<file path="config.mk">
export PLATFORM = asap7
export DESIGN_NAME = comb_engine
export DESIGN_NICKNAME = d
export VERILOG_FILES = /design/src/rtl/comb_pkg.sv /design/src/rtl/comb_stack.sv /design/src/rtl/comb_engine.sv
export SDC_FILE = /design/constraint.sdc
export NUM_CORES = 1
export LEC_CHECK = 0
export BUFFER_PORTS_ARGS = -buffer_cell BUFx2_ASAP7_75t_R
export CAP_MARGIN = 20
export CORE_MARGIN = 1
export CORE_UTILIZATION = 50
export CORNER = TC
export CTS_CLUSTER_DIAMETER = 8
export DETAILED_ROUTE_END_ITERATION = 8
export GPL_TIMING_DRIVEN = 0
export PLACE_DENSITY = 0.69
export SETUP_SLACK_MARGIN = 2.0
export SLEW_MARGIN = 40
export SYNTH_ARGS = -nofsm -noshare
export SYNTH_HDL_FRONTEND = slang
export SYNTH_SLANG_ARGS = --single-unit
</file>
<file path="constraint.sdc">
# times in ps, capacitances in fF
create_clock -name clk -period 475 [get_ports clk]
set_input_delay 47.5 -clock clk [delete_from_list [all_inputs] [get_ports clk]]
set_output_delay 47.5 -clock clk [all_outputs]
set_load 1 [all_outputs]
</file>
<file path="src/rtl/comb_pkg.sv">
// comb_pkg: shared state type, frame width and leaf test for the binomial engine
package comb_pkg;
  typedef enum logic [1:0] {IDLE, BUSY, DONE} state_t;
  function automatic int frame_w(input int nw);
    return 2 * nw;
  endfunction
  function automatic logic is_leaf(input logic [31:0] n, input logic [31:0] m);
    return m == 0 || m == n;
  endfunction
endpackage

</file>
<file path="src/rtl/comb_stack.sv">
// comb_stack: LIFO (clk, rst active-low sync, clr/push/pop/split in, d_top/d_new in, top/occ/full/empty out); split rewrites top and pushes d_new
module comb_stack #(
  parameter int W = 8,
  parameter int DEPTH = 16,
  localparam int OW = $clog2(DEPTH + 1),
  localparam int AW = DEPTH > 1 ? $clog2(DEPTH) : 1
) (
  input  logic          clk,
  input  logic          rst,
  input  logic          clr,
  input  logic          push,
  input  logic          pop,
  input  logic          split,
  input  logic [W-1:0]  d_top,
  input  logic [W-1:0]  d_new,
  output logic [W-1:0]  top,
  output logic [OW-1:0] occ,
  output logic          full,
  output logic          empty
);
  logic [W-1:0] mem [DEPTH];
  logic [AW-1:0] wi, ti;
  assign wi = AW'(occ);
  assign ti = AW'(occ - OW'(1));
  assign top = mem[ti];
  assign full = occ == OW'(DEPTH);
  assign empty = occ == '0;
  always_ff @(posedge clk) begin
    if (split) mem[ti] <= d_top;
    if (push || split) mem[wi] <= d_new;
  end
  always_ff @(posedge clk)
    if (!rst || clr) occ <= '0;
    else if (push || split) occ <= occ + OW'(1);
    else if (pop) occ <= occ - OW'(1);
endmodule

</file>
<file path="src/rtl/comb_engine.sv">
// comb_engine: C(n,m) by stack recursion (clk, rst active-low sync, start/n_in/m_in in; busy/done/result/ovf/inv/stk_err/max_depth out)
module comb_engine
  import comb_pkg::*;
#(
  parameter int NW = 4,
  parameter int CW = 13,
  parameter int DEPTH = 16,
  localparam int OW = $clog2(DEPTH + 1)
) (
  input  logic          clk,
  input  logic          rst,
  input  logic          start,
  input  logic [NW-1:0] n_in,
  input  logic [NW-1:0] m_in,
  output logic          busy,
  output logic          done,
  output logic [CW-1:0] result,
  output logic          ovf,
  output logic          inv,
  output logic          stk_err,
  output logic [OW-1:0] max_depth
);
  localparam int FW = frame_w(NW);
  state_t state, state_n;
  logic [FW-1:0] top, d_top, d_new;
  logic [OW-1:0] occ;
  logic [NW-1:0] tn, tm;
  logic full, empty, leaf, bad, accept, push, pop, split, clr;
  assign tn = top[FW-1:NW];
  assign tm = top[NW-1:0];
  assign leaf = is_leaf(32'(tn), 32'(tm));
  assign bad = m_in > n_in;
  assign accept = state == IDLE && start;
  assign d_top = {tn - NW'(1), tm};
  assign d_new = push ? {n_in, m_in} : {tn - NW'(1), tm - NW'(1)};
  assign busy = state == BUSY;
  assign done = state == DONE;
  comb_stack #(.W(FW), .DEPTH(DEPTH)) u_stack (
    .clk(clk), .rst(rst), .clr(clr), .push(push), .pop(pop), .split(split),
    .d_top(d_top), .d_new(d_new), .top(top), .occ(occ), .full(full), .empty(empty)
  );
  always_comb begin
    push = accept && !bad;
    pop = busy && leaf;
    split = busy && !leaf && !full;
    clr = busy && !leaf && full;
    state_n = state == IDLE ? (start ? (bad ? DONE : BUSY) : IDLE)
            : state == BUSY ? ((pop && occ == OW'(1)) || clr ? DONE : BUSY)
            : IDLE;
  end
  always_ff @(posedge clk)
    if (!rst) state <= IDLE;
    else state <= state_n;
  always_ff @(posedge clk)
    if (!rst) begin
      result <= '0;
      ovf <= 1'b0;
      inv <= 1'b0;
      stk_err <= 1'b0;
      max_depth <= '0;
    end else if (accept) begin
      result <= '0;
      ovf <= 1'b0;
      stk_err <= 1'b0;
      inv <= bad;
      max_depth <= bad ? '0 : OW'(1);
    end else if (pop) begin
      result <= &result ? result : result + CW'(1);
      ovf <= ovf | &result;
    end else if (split) begin
      max_depth <= max_depth > occ ? max_depth : occ + OW'(1);
    end else if (clr) begin
      stk_err <= 1'b1;
      result <= '0;
    end
endmodule

</file>
# Word level (Yosys, flattened, before mapping)
# Memories as Yosys holds them, arrays and structs flattened.
# Cells that the tools add are included.
[totals]
word_cells = 74
ram_bits = 128
inputBits = 11
output_inout_bits = 23
mem_count = 1
register_bits = 28
[classes]
order_cmp = 2
n_reduce_logical = 25
muxes = 21
n_bitwise = 4
n_eq_ne = 9
n_addsub = 5
[mem_list]
columns = ["name", "words", "width", "read_ports", "rd_ports_with_merged_regs", "wr", "line_no", "source"]
rows = [
  ["u_stack.mem", 16, 8, 1, 0, 2, "comb_stack.sv:21", "logic [W-1:0] mem [DEPTH];"],
]
[op_table]
columns = ["operator", "n"]
rows = [
  ["2-to-1 mux 13 bit", 4],
  ["2-to-1 mux 5 bit", 6],
  ["adder 13 x 1 -> 13 bit (second input constant)", 1],
  ["AND reduction 13 bit", 1],
  ["2-to-1 mux 2 bit", 5],
  ["AND reduction 3 bit", 3],
  ["2-to-1 mux 8 bit", 1],
  ["inequality test 2 bit (second input constant)", 4],
  ["subtractor 4 x 1 -> 4 bit (second input constant)", 2],
  ["logical AND 1 bit", 7],
  ["nonzero test 2 bit", 3],
  ["adder 5 x 1 -> 5 bit (second input constant)", 1],
  ["equality test 5 x 1 -> 1 bit (second input constant)", 1],
  ["equality test 5 bit (second input constant)", 1],
  ["greater-than comparator 5 bit", 1],
  ["2-to-1 mux 1 bit", 5],
  ["subtractor 5 x 1 -> 5 bit (second input constant)", 1],
  ["equality test 4 bit", 1],
  ["greater-than comparator 4 bit", 1],
  ["logical NOT 1 bit", 4],
  ["logical NOT 4 bit", 1],
  ["logical OR 1 bit", 4],
  ["NOT 1 bit", 3],
  ["equality test 2 x 1 -> 1 bit (second input constant)", 1],
  ["4 further kinds", 4],
]

# Longest topological paths before layout
# Gate-level depths: netlist (run 1).
# An unclocked memory read counts as a cell.
[logic_depth]
ltp_word = 11
depth_mapped = 16
ltp_nobuf = 10

# Cells and area by module
# From an unflattened synthesis (run 1), not the netlist that was laid out.
[unflattened]
hier_cells = 1039
area_unflattened_um2 = 133.232
[by_module_without_submodules]
columns = ["module", "instances", "cells_each", "area_per_inst_um2", "seq_area_each_um2"]
rows = [
  ["comb_stack", 1, 826, 108.140, 38.783],
  ["comb_engine", 1, 213, 25.092, 6.707],
]

# Least setup slack after synthesis (run 1)
# OpenSTA, ideal clock, no wires.
[synth_timing]
kind = "register to register"
start = "register u_stack.occ[0]"
end = "register result[1]"
slack_ps = -6.5
required_ps = 455.2
arrival_ps = 461.7
stages_incl_launch_ff = 13
n_path_buf = 2
setup_ps = 19.8
synth_period_minus_slack_ps = 481.5
cell_sequence = "DFFHQNx1 > AND3x1 > XNOR2x2 > AND2x2 > OA211x2 > OR3x2 > XNOR2x1 > OR4x1 > BUFx6f > AOI211x1 > BUFx6f > AND4x1 > AO211x2"
[synth_via]
elab_chain_cells = 9
word_cells_on_any_way = 17
classes_between = "add/sub (1); eq/ne (4); mux (1); reduce/logical (10); memory (1)"
[synth_lines]
columns = ["element", "line_no", "source"]
rows = [
  ["start: declaration", "comb_stack.sv:17", "output logic [OW-1:0] occ,"],
  ["start signal: assignment", "comb_stack.sv:34", "else if (push || split) occ <= occ + OW'(1);"],
  ["start signal: assignment", "comb_stack.sv:35", "else if (pop) occ <= occ - OW'(1);"],
  ["subtractor 5 x 1 -> 5 bit", "comb_stack.sv:24", "assign ti = AW'(occ - OW'(1));"],
  ["memory (16 x 8 bit)", "-", ""],
  ["equality test 4 bit or logical NOT 4 bit (tied branches)", "comb_pkg.sv:8", "return m == 0 || m == n;"],
  ["logical OR 1 bit", "comb_pkg.sv:8", ""],
  ["logical NOT 1 bit", "comb_engine.sv:45, comb_engine.sv:46", ""],
  ["logical AND 1 bit", "comb_engine.sv:45, comb_engine.sv:46", ""],
  ["logical AND 1 bit, on equally long branches", "comb_engine.sv:45, comb_engine.sv:46", ""],
  ["inequality test 2 bit (no source line) or nonzero test 2 bit (tied branches)", "-", ""],
  ["AND reduction 3 bit (no source line)", "-", ""],
  ["end signal: assignment", "comb_engine.sv:68", "result <= &result ? result : result + CW'(1);"],
  ["end: declaration", "comb_engine.sv:17", "output logic [CW-1:0] result,"],
]
# Parallel ways exist; a longest one is shown, timed or not.
# A chain may end at the register's enable or synchronous reset.

==> results of run 1 <==
## cell families (layout without fill, tap and decap cells)
logic type | after synthesis | after routing | synth area share, %
fa+ha+maj | 3 | 3 | 0.275
simple gates | 471 | 471 | 30.3
compound gates | 343 | 343 | 27.3
flops | 156 | 156 | 31.8
buf+inv | 204 | 315 | 8.60
xor+xnor | 15 | 15 | 1.72
## cell usage in the layout, fill, tap and decap left out, types with 18 or more instances in the layout
cell	instances
OA21x2	67
AND2x2	54
AOI21x1	111
BUFx3	42
INVx1	103
BUFx6f	33
NOR2x1	33
OR4x1	51
NAND2x2	24
BUFx12f	19
OR2x2	20
AO21x1	51
AO32x1	19
DFFHQNx1	155
AND4x1	48
AND3x1	115
BUFx10	18
BUFx2	79
NAND2x1	64
OA211x2	58
## worst min path at each step
stage	end	slack, ps	cells past startpoint	start
floorplan	u_stack.mem[11][0]	50	1	u_stack.mem[11][0]
global placement	u_stack.mem[11][0]	51	1	u_stack.mem[11][0]
detailed placement	u_stack.mem[11][0]	52	1	u_stack.mem[11][0]
CTS	u_stack.occ[0]	6	3	rst
global route	u_stack.occ[0]	4	3	rst
finish	u_stack.occ[0]	7	3	rst
## stage by stage
step	instance area, µm²	util (%)
floorplan	143	-
global placement	149	52.9
detailed placement	149	52.9
CTS	166	58.8
global route	168	59.7
finish	168	59.7
## state kept, by name, indices dropped and copies added (netlist names)
signal and cells:
u_stack.mem 128, max_depth 5, ovf 1, u_stack.occ 5, stk_err 1, result 13, inv 1, state 2
## power groups by stage
stage	Sequential (mW)	Combinational [mW]	Clock, mW
2_1_floorplan	0.596	0.845	0
3_3_place_gp	0.606	1.09	0
3_5_place_dp	0.606	1.09	0
4_1_cts	0.593	1.32	0.447
5_1_grt	0.596	1.45	0.458
6_report	0.593	1.44	0.448
## final cells by class
class	instances	area, µm²
Inverter	106	4.71
Clock buffer	25	6.04
Timing Repair Buffer	80	7.68
Multi-Input combinational cell	832	87.7
Sequential cell	156	45.5
Tap cell	124	3.62
Fill cell	1466	114
Clock inverter	6	0.991
Buffer	98	12.2
## tightest hold or removal path: cells and delay by family
kind                   cells  cell delay, ps
buffers and inverters      2              41
AND/OR/NAND/NOR            1              24
## what timing repair did
item	in CTS	in global routing
gates resized for setup	177	25
hold buffers	1	0
setup endpoints to repair	154	154
endpoints found under the hold margin	3	0
setup buffers	24	14
cloned	5	3
pin swaps	32	16
## metal layers
| metal | track usage (%) | wire [µm] |
|---|---|---|
| M2 | 33.4 | 1480 |
| M3 | 29.7 | 2140 |
| M4 | 6.09 | 758 |
| M5 | 3.99 | 157 |
| M6 | 0.260 | 21 |
| M7 | 0 | 0 |
==> results.yml, run 1 <==
timing:
  grt_setup_unrepaired: "yes"
  min_period_ps: 505
  hold_viol: 0
  maxSlewHeadroom_pct: 67.2
  setup_violations: 153
  skew_ps: 6.57
  fmax_mhz: 1980
  setup_ws_ps: -30.4
  fin_setup_tns_ps: -3063
  tightest_slew_ps: 105
  whs_ps: 7.06
  fin_crit_sh_pct: 106
  drv_slew: 0
clocking:
  root_buffer: "BUFx4"
  clockBufferDepth: 2
  insertion_delay_ps: 88
  tritoncts: "built"
  htreeDepth: 4
  cts_buffers: 17
  clk_pin_slew_ps: 18
  clkSinkCount: 156
pwr:
  p_clk_share_pct: 18.1
  seqPwrFrac_pct: 23.9
  p_leak_nw: 181
  combPwrFrac_pct: 58.0
  p_int_mw: 1.43
  ir_worst_vdd_uv: 5520
  power_density_nw_per_um2: 14700
  power_mw: 2.48
  p_sw_mw: 1.06
  swShare_pct: 42.6
logic_synthesis:
  yosysSeqAreaShare_pct: 31.8
  ys_types: 41
  synth_ff_type: "DFFHQNx1"
  yosysMostFrequentCell: "DFFHQNx1"
  yosysTopAreaCell: "DFFHQNx1"
  avgSynthCellArea_um2: 0.120
  synthTopCellsByCount: "DFFHQNx1, AND3x1, AOI21x1, INVx1, NAND2x1"
  ys_ff_latch: 156
  synth_area_leaders: "DFFHQNx1, AOI21x1, AND3x1"
  syn_inst: 1192
  syn_area_um2: 143
  synthArstFlopShare_pct: 0
  syn-num-nets: 1203
  netlist.area_leader.share_pct: 31.8
  yosys_warnings: 1
route:
  drt-total-wl_um: 4560
  vias: 12700
  routedWlPerCell_um: 3.19
  vias_per_cell: 8.90
  firstDrtPassIters: 4
  drcViolationCount: 0
  antenna_left: 0
  first_iter_violations: 352
floorplanning:
  fp.dieH_um: 18.9
  io-pin-count: 34
  dieArea_um2: 358
  coreArea_um2: 282
  num_rows: 62
  start_util_pct: 50.8
  die_w_um: 18.9
critical_path:
  crit_path_max_incr_delay_ps: 74
  reg2reg_to: "u_stack.mem[12][5]"
  crit_type: "flip-flop to flip-flop"
  critPathTopFamily: "simple AND/OR/NAND/NOR gates"
  startpoint: "u_stack.occ[0]"
  crit_slowest_cell: "DFFHQNx2"
  r2r_cells: 13
  critPathArrivalTime_ps: 579
  r2r_setup_slack_ps: -30
  path_buf_inv: 3
  crit_required_ps: 548
  crit_chain: "AND3x1, XNOR2x2, AND2x4, AO32x1, OR3x1, XNOR2x1, OR4x1, BUFx6f, BUFx4, BUFx6f, AND3x1, AOI21x1, OA21x2"
  endpoint_kind: "flip-flop"
  crit_end: "u_stack.mem[12][5]"
  critPathMaxFanout: 10
  critPathLaunchType: "flip-flop"
  cp_num_cells: 13
  worst_r2r_startpoint: "u_stack.occ[0]"
cells_and_area:
  layout-drive-gt1-share_pct: 38.2
  area_growth_pct: 17.6
  antenna_cells: 0
  nets: 1302
  final_cells: 1427
global_routing:
  grt_max_degree: 17
  grt_pass1_wl_um: 6520
  grt_pass1_vias: 10700
  gr-total-overflow: 0
  grt_usage_pct: 15.0
placed_design:
  dp.final_hpwl_um: 3120
  pre_cts_ws_ps: -112
  gp_congestion: 0.688
  dp.cells: 1349
  io_buffers: 33
hold_path:
  hold_class: "input port to flip-flop"
outcome:
  status: "complete, but fails checks"
  violations: "negative setup slack"
run:
  drv_cap: 0
No activity file was read; power rests on OpenSTA's default activity.
==> inputs of run 2 (changes only) <==
--- a/config.mk
+++ b/config.mk
@@ -14,7 +14,8 @@
 export DETAILED_ROUTE_END_ITERATION = 8
 export GPL_TIMING_DRIVEN = 0
 export PLACE_DENSITY = 0.69
-export SETUP_SLACK_MARGIN = 2.0
+export SETUP_SLACK_MARGIN = 40.0
+export SKIP_LAST_GASP = 1
 export SLEW_MARGIN = 40
 export SYNTH_ARGS = -nofsm -noshare
 export SYNTH_HDL_FRONTEND = slang
==> run 2 against run 1 <==
  * The flow still finishes with violations (negative setup slack)
  * Non-clock buffer count decreased by 30
  * Sequential cell count unchanged
  * Global-route usage decreased by 0.27 points
  * Utilization decreased by 2.2 points
  * Critical path type unchanged
==> results.yml, run 2 (synthesis gave the netlist of run 1 again) <==
clocking:
  htreeDepth: 4
  tritoncts: "built"
  clkSinkCount: 156
  clockBufferDepth: 2
  clk_pin_slew_ps: 17
  root_buffer: "BUFx4"
  insertion_delay_ps: 88
  cts_buffers: 17
cells_and_area:
  layout_commonest_cell: "DFFHQNx1"
  layout-drive-gt1-share_pct: 36.4
  final_cells: 1397
  area_growth_pct: 13.3
  seqCellArea_um2: 45.5
  nets: 1272
  multi_input_area_um2: 87.6
  antenna_cells: 0
  most-common-layout-cells: "DFFHQNx1, AND3x1, AOI21x1"
  largest_register: "u_stack.mem"
  fill_cells: 1487
  largest_reg_flops: 128
  top_regs: "u_stack.mem: 128 flops, result: 13 flops"
global_routing:
  grt_usage_pct: 14.7
  grt_pass1_vias: 10400
  grt_max_degree: 17
  gr-total-overflow: 0
  grt_pass1_wl_um: 6380
floorplanning:
  num_rows: 62
  io-pin-count: 34
  coreArea_um2: 282
  dieArea_um2: 358
  die_w_um: 18.9
  start_util_pct: 50.8
  fp.dieH_um: 18.9
critical_path:
  path_buf_inv: 6
  path_common_cell: "BUFx6f"
  crit_path_max_incr_delay_ps: 57
  crit_slowest_cell: "DFFHQNx1"
  critPathLaunchType: "flip-flop"
  worst_r2r_startpoint: "u_stack.occ[1]"
  r2r_cells: 15
  critPathTopFamily: "buffers and inverters"
  endpoint_kind: "flip-flop"
  crit_required_ps: 552
  startpoint: "u_stack.occ[1]"
  r2r_setup_slack_ps: -34
  crit_chain: "BUFx6f, BUFx12f, BUFx12f, NAND2x1, OA211x2, INVx1, AO32x1, NOR2x1, XNOR2x2, OR4x1, BUFx6f, AO22x1, BUFx6f, OR4x1, NAND2x1"
  crit_type: "flip-flop to flip-flop"
  critPathMaxFanout: 10
  critPathArrivalTime_ps: 586
  reg2reg_to: "u_stack.occ[2]"
route:
  vias: 12200
  vias_per_cell: 8.72
  wl_m4_um: 694
  first_iter_violations: 305
  antenna_left: 0
  drt-m2-wl_um: 1520
  drcViolationCount: 0
  route.m3.wl_um: 2110
  drt-total-wl_um: 4400
  firstDrtPassIters: 6
  routedWlPerCell_um: 3.15
timing:
  fin_crit_sh_pct: 107
  grt_setup_unrepaired: "yes"
  tightest_slew_ps: 111
  maxSlewHeadroom_pct: 65.3
  fmax_mhz: 1960
  skew_ps: 6.72
  setup_ws_ps: -34.4
  setup_violations: 154
  hold_viol: 0
  drv_slew: 0
  min_period_ps: 509
placed_design:
  dp.cells: 1349
  io_buffers: 33
  dp.final_hpwl_um: 3130
  pre_cts_ws_ps: -99.0
  gp_congestion: 0.665
hold_path:
  hp-start: "n_in[3]"
  min_delay_path_depth: 3
  min_to: "u_stack.mem[3][7]"
  hold_class: "input port to flip-flop"
pwr:
  power_density_nw_per_um2: 13600
  p_clk_share_pct: 16.2
  p_sw_mw: 0.994
  p_int_mw: 1.21
  combPwrFrac_pct: 57.1
  p_leak_nw: 170
  ir_worst_vdd_uv: 4700
  swShare_pct: 45.0
  seqPwrFrac_pct: 26.7
run:
  drv_cap: 0
outcome:
  status: "complete, but fails checks"
  violations: "negative setup slack"
[run 2: cell count changes in the layout (fill, tap and decap cells not counted), sizes merged]
| cell | before | now |
|---|---|---|
| CKINVDC | 2 | 1 |
| INV | 110 | 117 |
| BUF | 203 | 167 |
[run 2: final cells by class]
| type | count | area share, % |
|---|---|---|
| flip-flops and latches | 156 | 28.0 |
| inverters | 106 | 2.89 |
| clock buffers | 19 | 2.47 |
| well taps | 124 | 2.23 |
| clock inverters | 12 | 0.764 |
| plain buffers | 98 | 7.03 |
| multi-input cells | 832 | 54.0 |
| repair buffers | 50 | 2.56 |
[run 2: per-layer routing]
| metal | part of all wire [%] | track usage (%) |
|---|---|---|
| M6 | 0.023 | 0 |
| M3 | 48 | 29.6 |
| M4 | 16 | 5.26 |
| M7 | 0 | 0 |
| M5 | 1.5 | 2.37 |
| M2 | 35 | 34.5 |
[run 2: worst max path at each step]
stage                                    end  slack, ps  cells after the start
after floorplan                    result[1]          7                     13
after global placement    u_stack.mem[12][5]       -100                     11
after detailed placement  u_stack.mem[12][5]        -99                     11
after CTS                  u_stack.mem[5][6]        -22                     16
after global routing      u_stack.mem[14][4]        -37                     16
final                         u_stack.occ[2]        -34                     15
[run 2: what timing repair did]
action                                 in CTS  in global routing
resized for setup                          43                  9
hold buffers                                1                  0
endpoints found under the hold margin       3                  0
pin swaps                                   9                  4
cloned                                      1                  0
setup buffers                              13                  2
setup endpoints to repair                 155                155
[run 2: power by group through the flow]
stage	Sequential, mW	Combinational, mW	Clock [mW]
2_1_floorplan	0.596	0.923	0
3_3_place_gp	0.604	1.16	0
3_5_place_dp	0.603	1.16	0
4_1_cts	0.589	1.22	0.358
5_1_grt	0.593	1.28	0.367
6_report	0.589	1.26	0.357
[run 2: worst min-delay path, cell delays in order]
cell and delay [ps]:
BUFx2 19, AND4x1 17, OR3x1 25
[run 2: through the flow]
stage / hold slack (ps) / util [%] / power, mW / setup TNS [ps] / instance area [µm²]
detailed placement: 51.9 / 54.5 / 1.77 / -5525 / 154
global placement: 51.3 / 54.5 / 1.77 / -5706 / 154
CTS: 7.57 / 57.4 / 2.16 / -1833 / 162
global route: 5.27 / 57.5 / 2.24 / -3993 / 162
floorplan: 50.2 / - / 1.52 / 0 / 148
finish: 8.09 / 57.5 / 2.21 / -3506 / 162
==> inputs of run 3 (changes only) <==
--- a/config.mk
+++ b/config.mk
@@ -14,7 +14,6 @@
 export DETAILED_ROUTE_END_ITERATION = 8
 export GPL_TIMING_DRIVEN = 0
 export PLACE_DENSITY = 0.69
-export SETUP_SLACK_MARGIN = 40.0
 export SKIP_LAST_GASP = 1
 export SLEW_MARGIN = 40
 export SYNTH_ARGS = -nofsm -noshare
==> run 3 against run 2 <==
  * Largest power group unchanged
  * The run still ends with negative setup slack unresolved
  * Die area stayed put
  * Sequential share of layout area is 1.4 points lower
  * Critical path type unchanged
  * Register-to-register slack got worse by 7 ps
  * Largest cell class unchanged
==> results.yml, run 3 (synthesis gave the netlist of run 1 again) <==
cells_and_area:
  largest_reg_flops: 128
  fill_cells: 1395
  top_regs: "u_stack.mem: 128 flops, result: 13 flops"
  most-common-layout-cells: "DFFHQNx1, AOI21x1, AND3x1"
  fin_util_pct: 60.7
  layout_commonest_cell: "DFFHQNx1"
  area_growth_pct: 19.5
  antenna_cells: 0
  largest_register: "u_stack.mem"
  layout-drive-gt1-share_pct: 39.4
  fin_area_um2: 171
  nets: 1308
timing:
  fmax_mhz: 1940
  drv_slew: 0
  setup_ws_ps: -41.4
  hold_viol: 0
  skew_ps: 7.23
  tightest_slew_ps: 105
  grt_setup_unrepaired: "yes"
  whs_ps: 8.09
  fin_setup_tns_ps: -4384
  min_period_ps: 516
  fin_crit_sh_pct: 109
  setup_violations: 154
  maxSlewHeadroom_pct: 67.0
critical_path:
  endpoint_kind: "flip-flop"
  critPathLaunchType: "flip-flop"
  critPathMaxFanout: 8
  critPathArrivalTime_ps: 590
  r2r_cells: 15
  crit_required_ps: 548
  crit_type: "flip-flop to flip-flop"
outcome:
  violations: "negative setup slack"
  status: "complete, but fails checks"
route:
  drt-m2-wl_um: 1540
  firstDrtPassIters: 4
  wl_m4_um: 760
  antenna_left: 0
  vias_per_cell: 8.94
  routedWlPerCell_um: 3.26
  drt-total-wl_um: 4670
  vias: 12800
  drcViolationCount: 0
  route.m3.wl_um: 2230
  first_iter_violations: 354
clocking:
  htreeDepth: 4
  clockBufferDepth: 2
  insertion_delay_ps: 89
  tritoncts: "built"
  root_buffer: "BUFx4"
  cts_buffers: 17
  clkSinkCount: 156
  clk_pin_slew_ps: 17
pwr:
  p_sw_mw: 1.07
  p_leak_nw: 188
  p_clk_share_pct: 16.4
  seqPwrFrac_pct: 24.1
  combPwrFrac_pct: 59.5
  ir_worst_vdd_uv: 4710
  power_density_nw_per_um2: 14400
  swShare_pct: 43.5
  p_int_mw: 1.39
placed_design:
  placed_area_um2: 149
  dp.final_hpwl_um: 3120
  pre_cts_ws_ps: -109
  io_buffers: 33
  gp_congestion: 0.687
floorplanning:
  io-pin-count: 34
  start_util_pct: 50.8
  dieArea_um2: 358
  coreArea_um2: 282
  fp.dieH_um: 18.9
  num_rows: 62
  die_w_um: 18.9
global_routing:
  grt_usage_pct: 15.3
  grt_pass1_vias: 10800
  grt_pass1_wl_um: 6630
  gr-total-overflow: 0
  grt_max_degree: 17
run:
  drv_cap: 0
hold_path:
  hold_class: "input port to flip-flop"
  min_delay_path_depth: 3
## run 3: final timing paths
kind | startpoint | endpoint | slack (ps)
max | u_stack.occ[1] | u_stack.mem[15][7] | -41
min | rst | u_stack.occ[0] | 8
max reg2reg | u_stack.occ[1] | u_stack.mem[15][7] | -41
min reg2reg | u_stack.mem[8][2] | u_stack.mem[8][2] | 52
## run 3: power by group through the flow
stage / combinational (mW) / sequential, mW / clock [mW]
3_3_place_gp: 1.09 / 0.606 / 0
5_1_grt: 1.47 / 0.596 / 0.415
6_report: 1.47 / 0.593 / 0.404
2_1_floorplan: 0.844 / 0.596 / 0
3_5_place_dp: 1.09 / 0.605 / 0
4_1_cts: 1.37 / 0.592 / 0.403
## run 3: stage by stage
stage	std cells	power, mW
2_1_floorplan	1192	1.44
3_5_place_dp	1349	1.69
4_1_cts	1426	2.37
6_report	1434	2.46
3_3_place_gp	1349	1.70
5_1_grt	1434	2.48
## run 3: routing by layer
metal / share of wire, % / up-vias / GRT usage, %
M2: 33 / 6828 / 34.7
M5: 2.9 / 9 / 3.59
M3: 48 / 1351 / 30.6
M6: 0.15 / 0 / 0
M7: 0 / - / 0
M4: 16 / 162 / 5.84
M1: - / 4472 / -
## run 3: cell type report
cell class / instances / area, µm² / share of cell area, %
Clock buffer: 25 / 5.16 / 3.02
Multi-Input combinational cell: 832 / 88.5 / 51.7
Tap cell: 124 / 3.62 / 2.11
Sequential cell: 156 / 45.5 / 26.6
Buffer: 97 / 13.3 / 7.76
Inverter: 106 / 4.72 / 2.76
Timing Repair Buffer: 87 / 9.55 / 5.58
Clock inverter: 7 / 0.744 / 0.435
## run 3: worst max-delay path: stages, from the launching register on
cell and delay (ps):
DFFHQNx1 69, BUFx3 35, AND2x4 28, XNOR2x1 29, NOR2x2 28, OA211x2 45, OR3x1 40, XNOR2x1 25
OR4x1 40, BUFx6f 25, AOI21x1 19, BUFx6f 29, BUFx12f 23, BUFx12f 18, OR4x1 18, OA21x2 22
## run 3: timing repair
action | in CTS | in global routing
hold buffers | 1 | 0
cloned | 13 | 3
endpoints found under the setup margin | 154 | 154
resized for setup | 228 | 44
endpoints found under the hold margin | 3 | 0
setup buffers | 31 | 6
pin swaps | 50 | 36
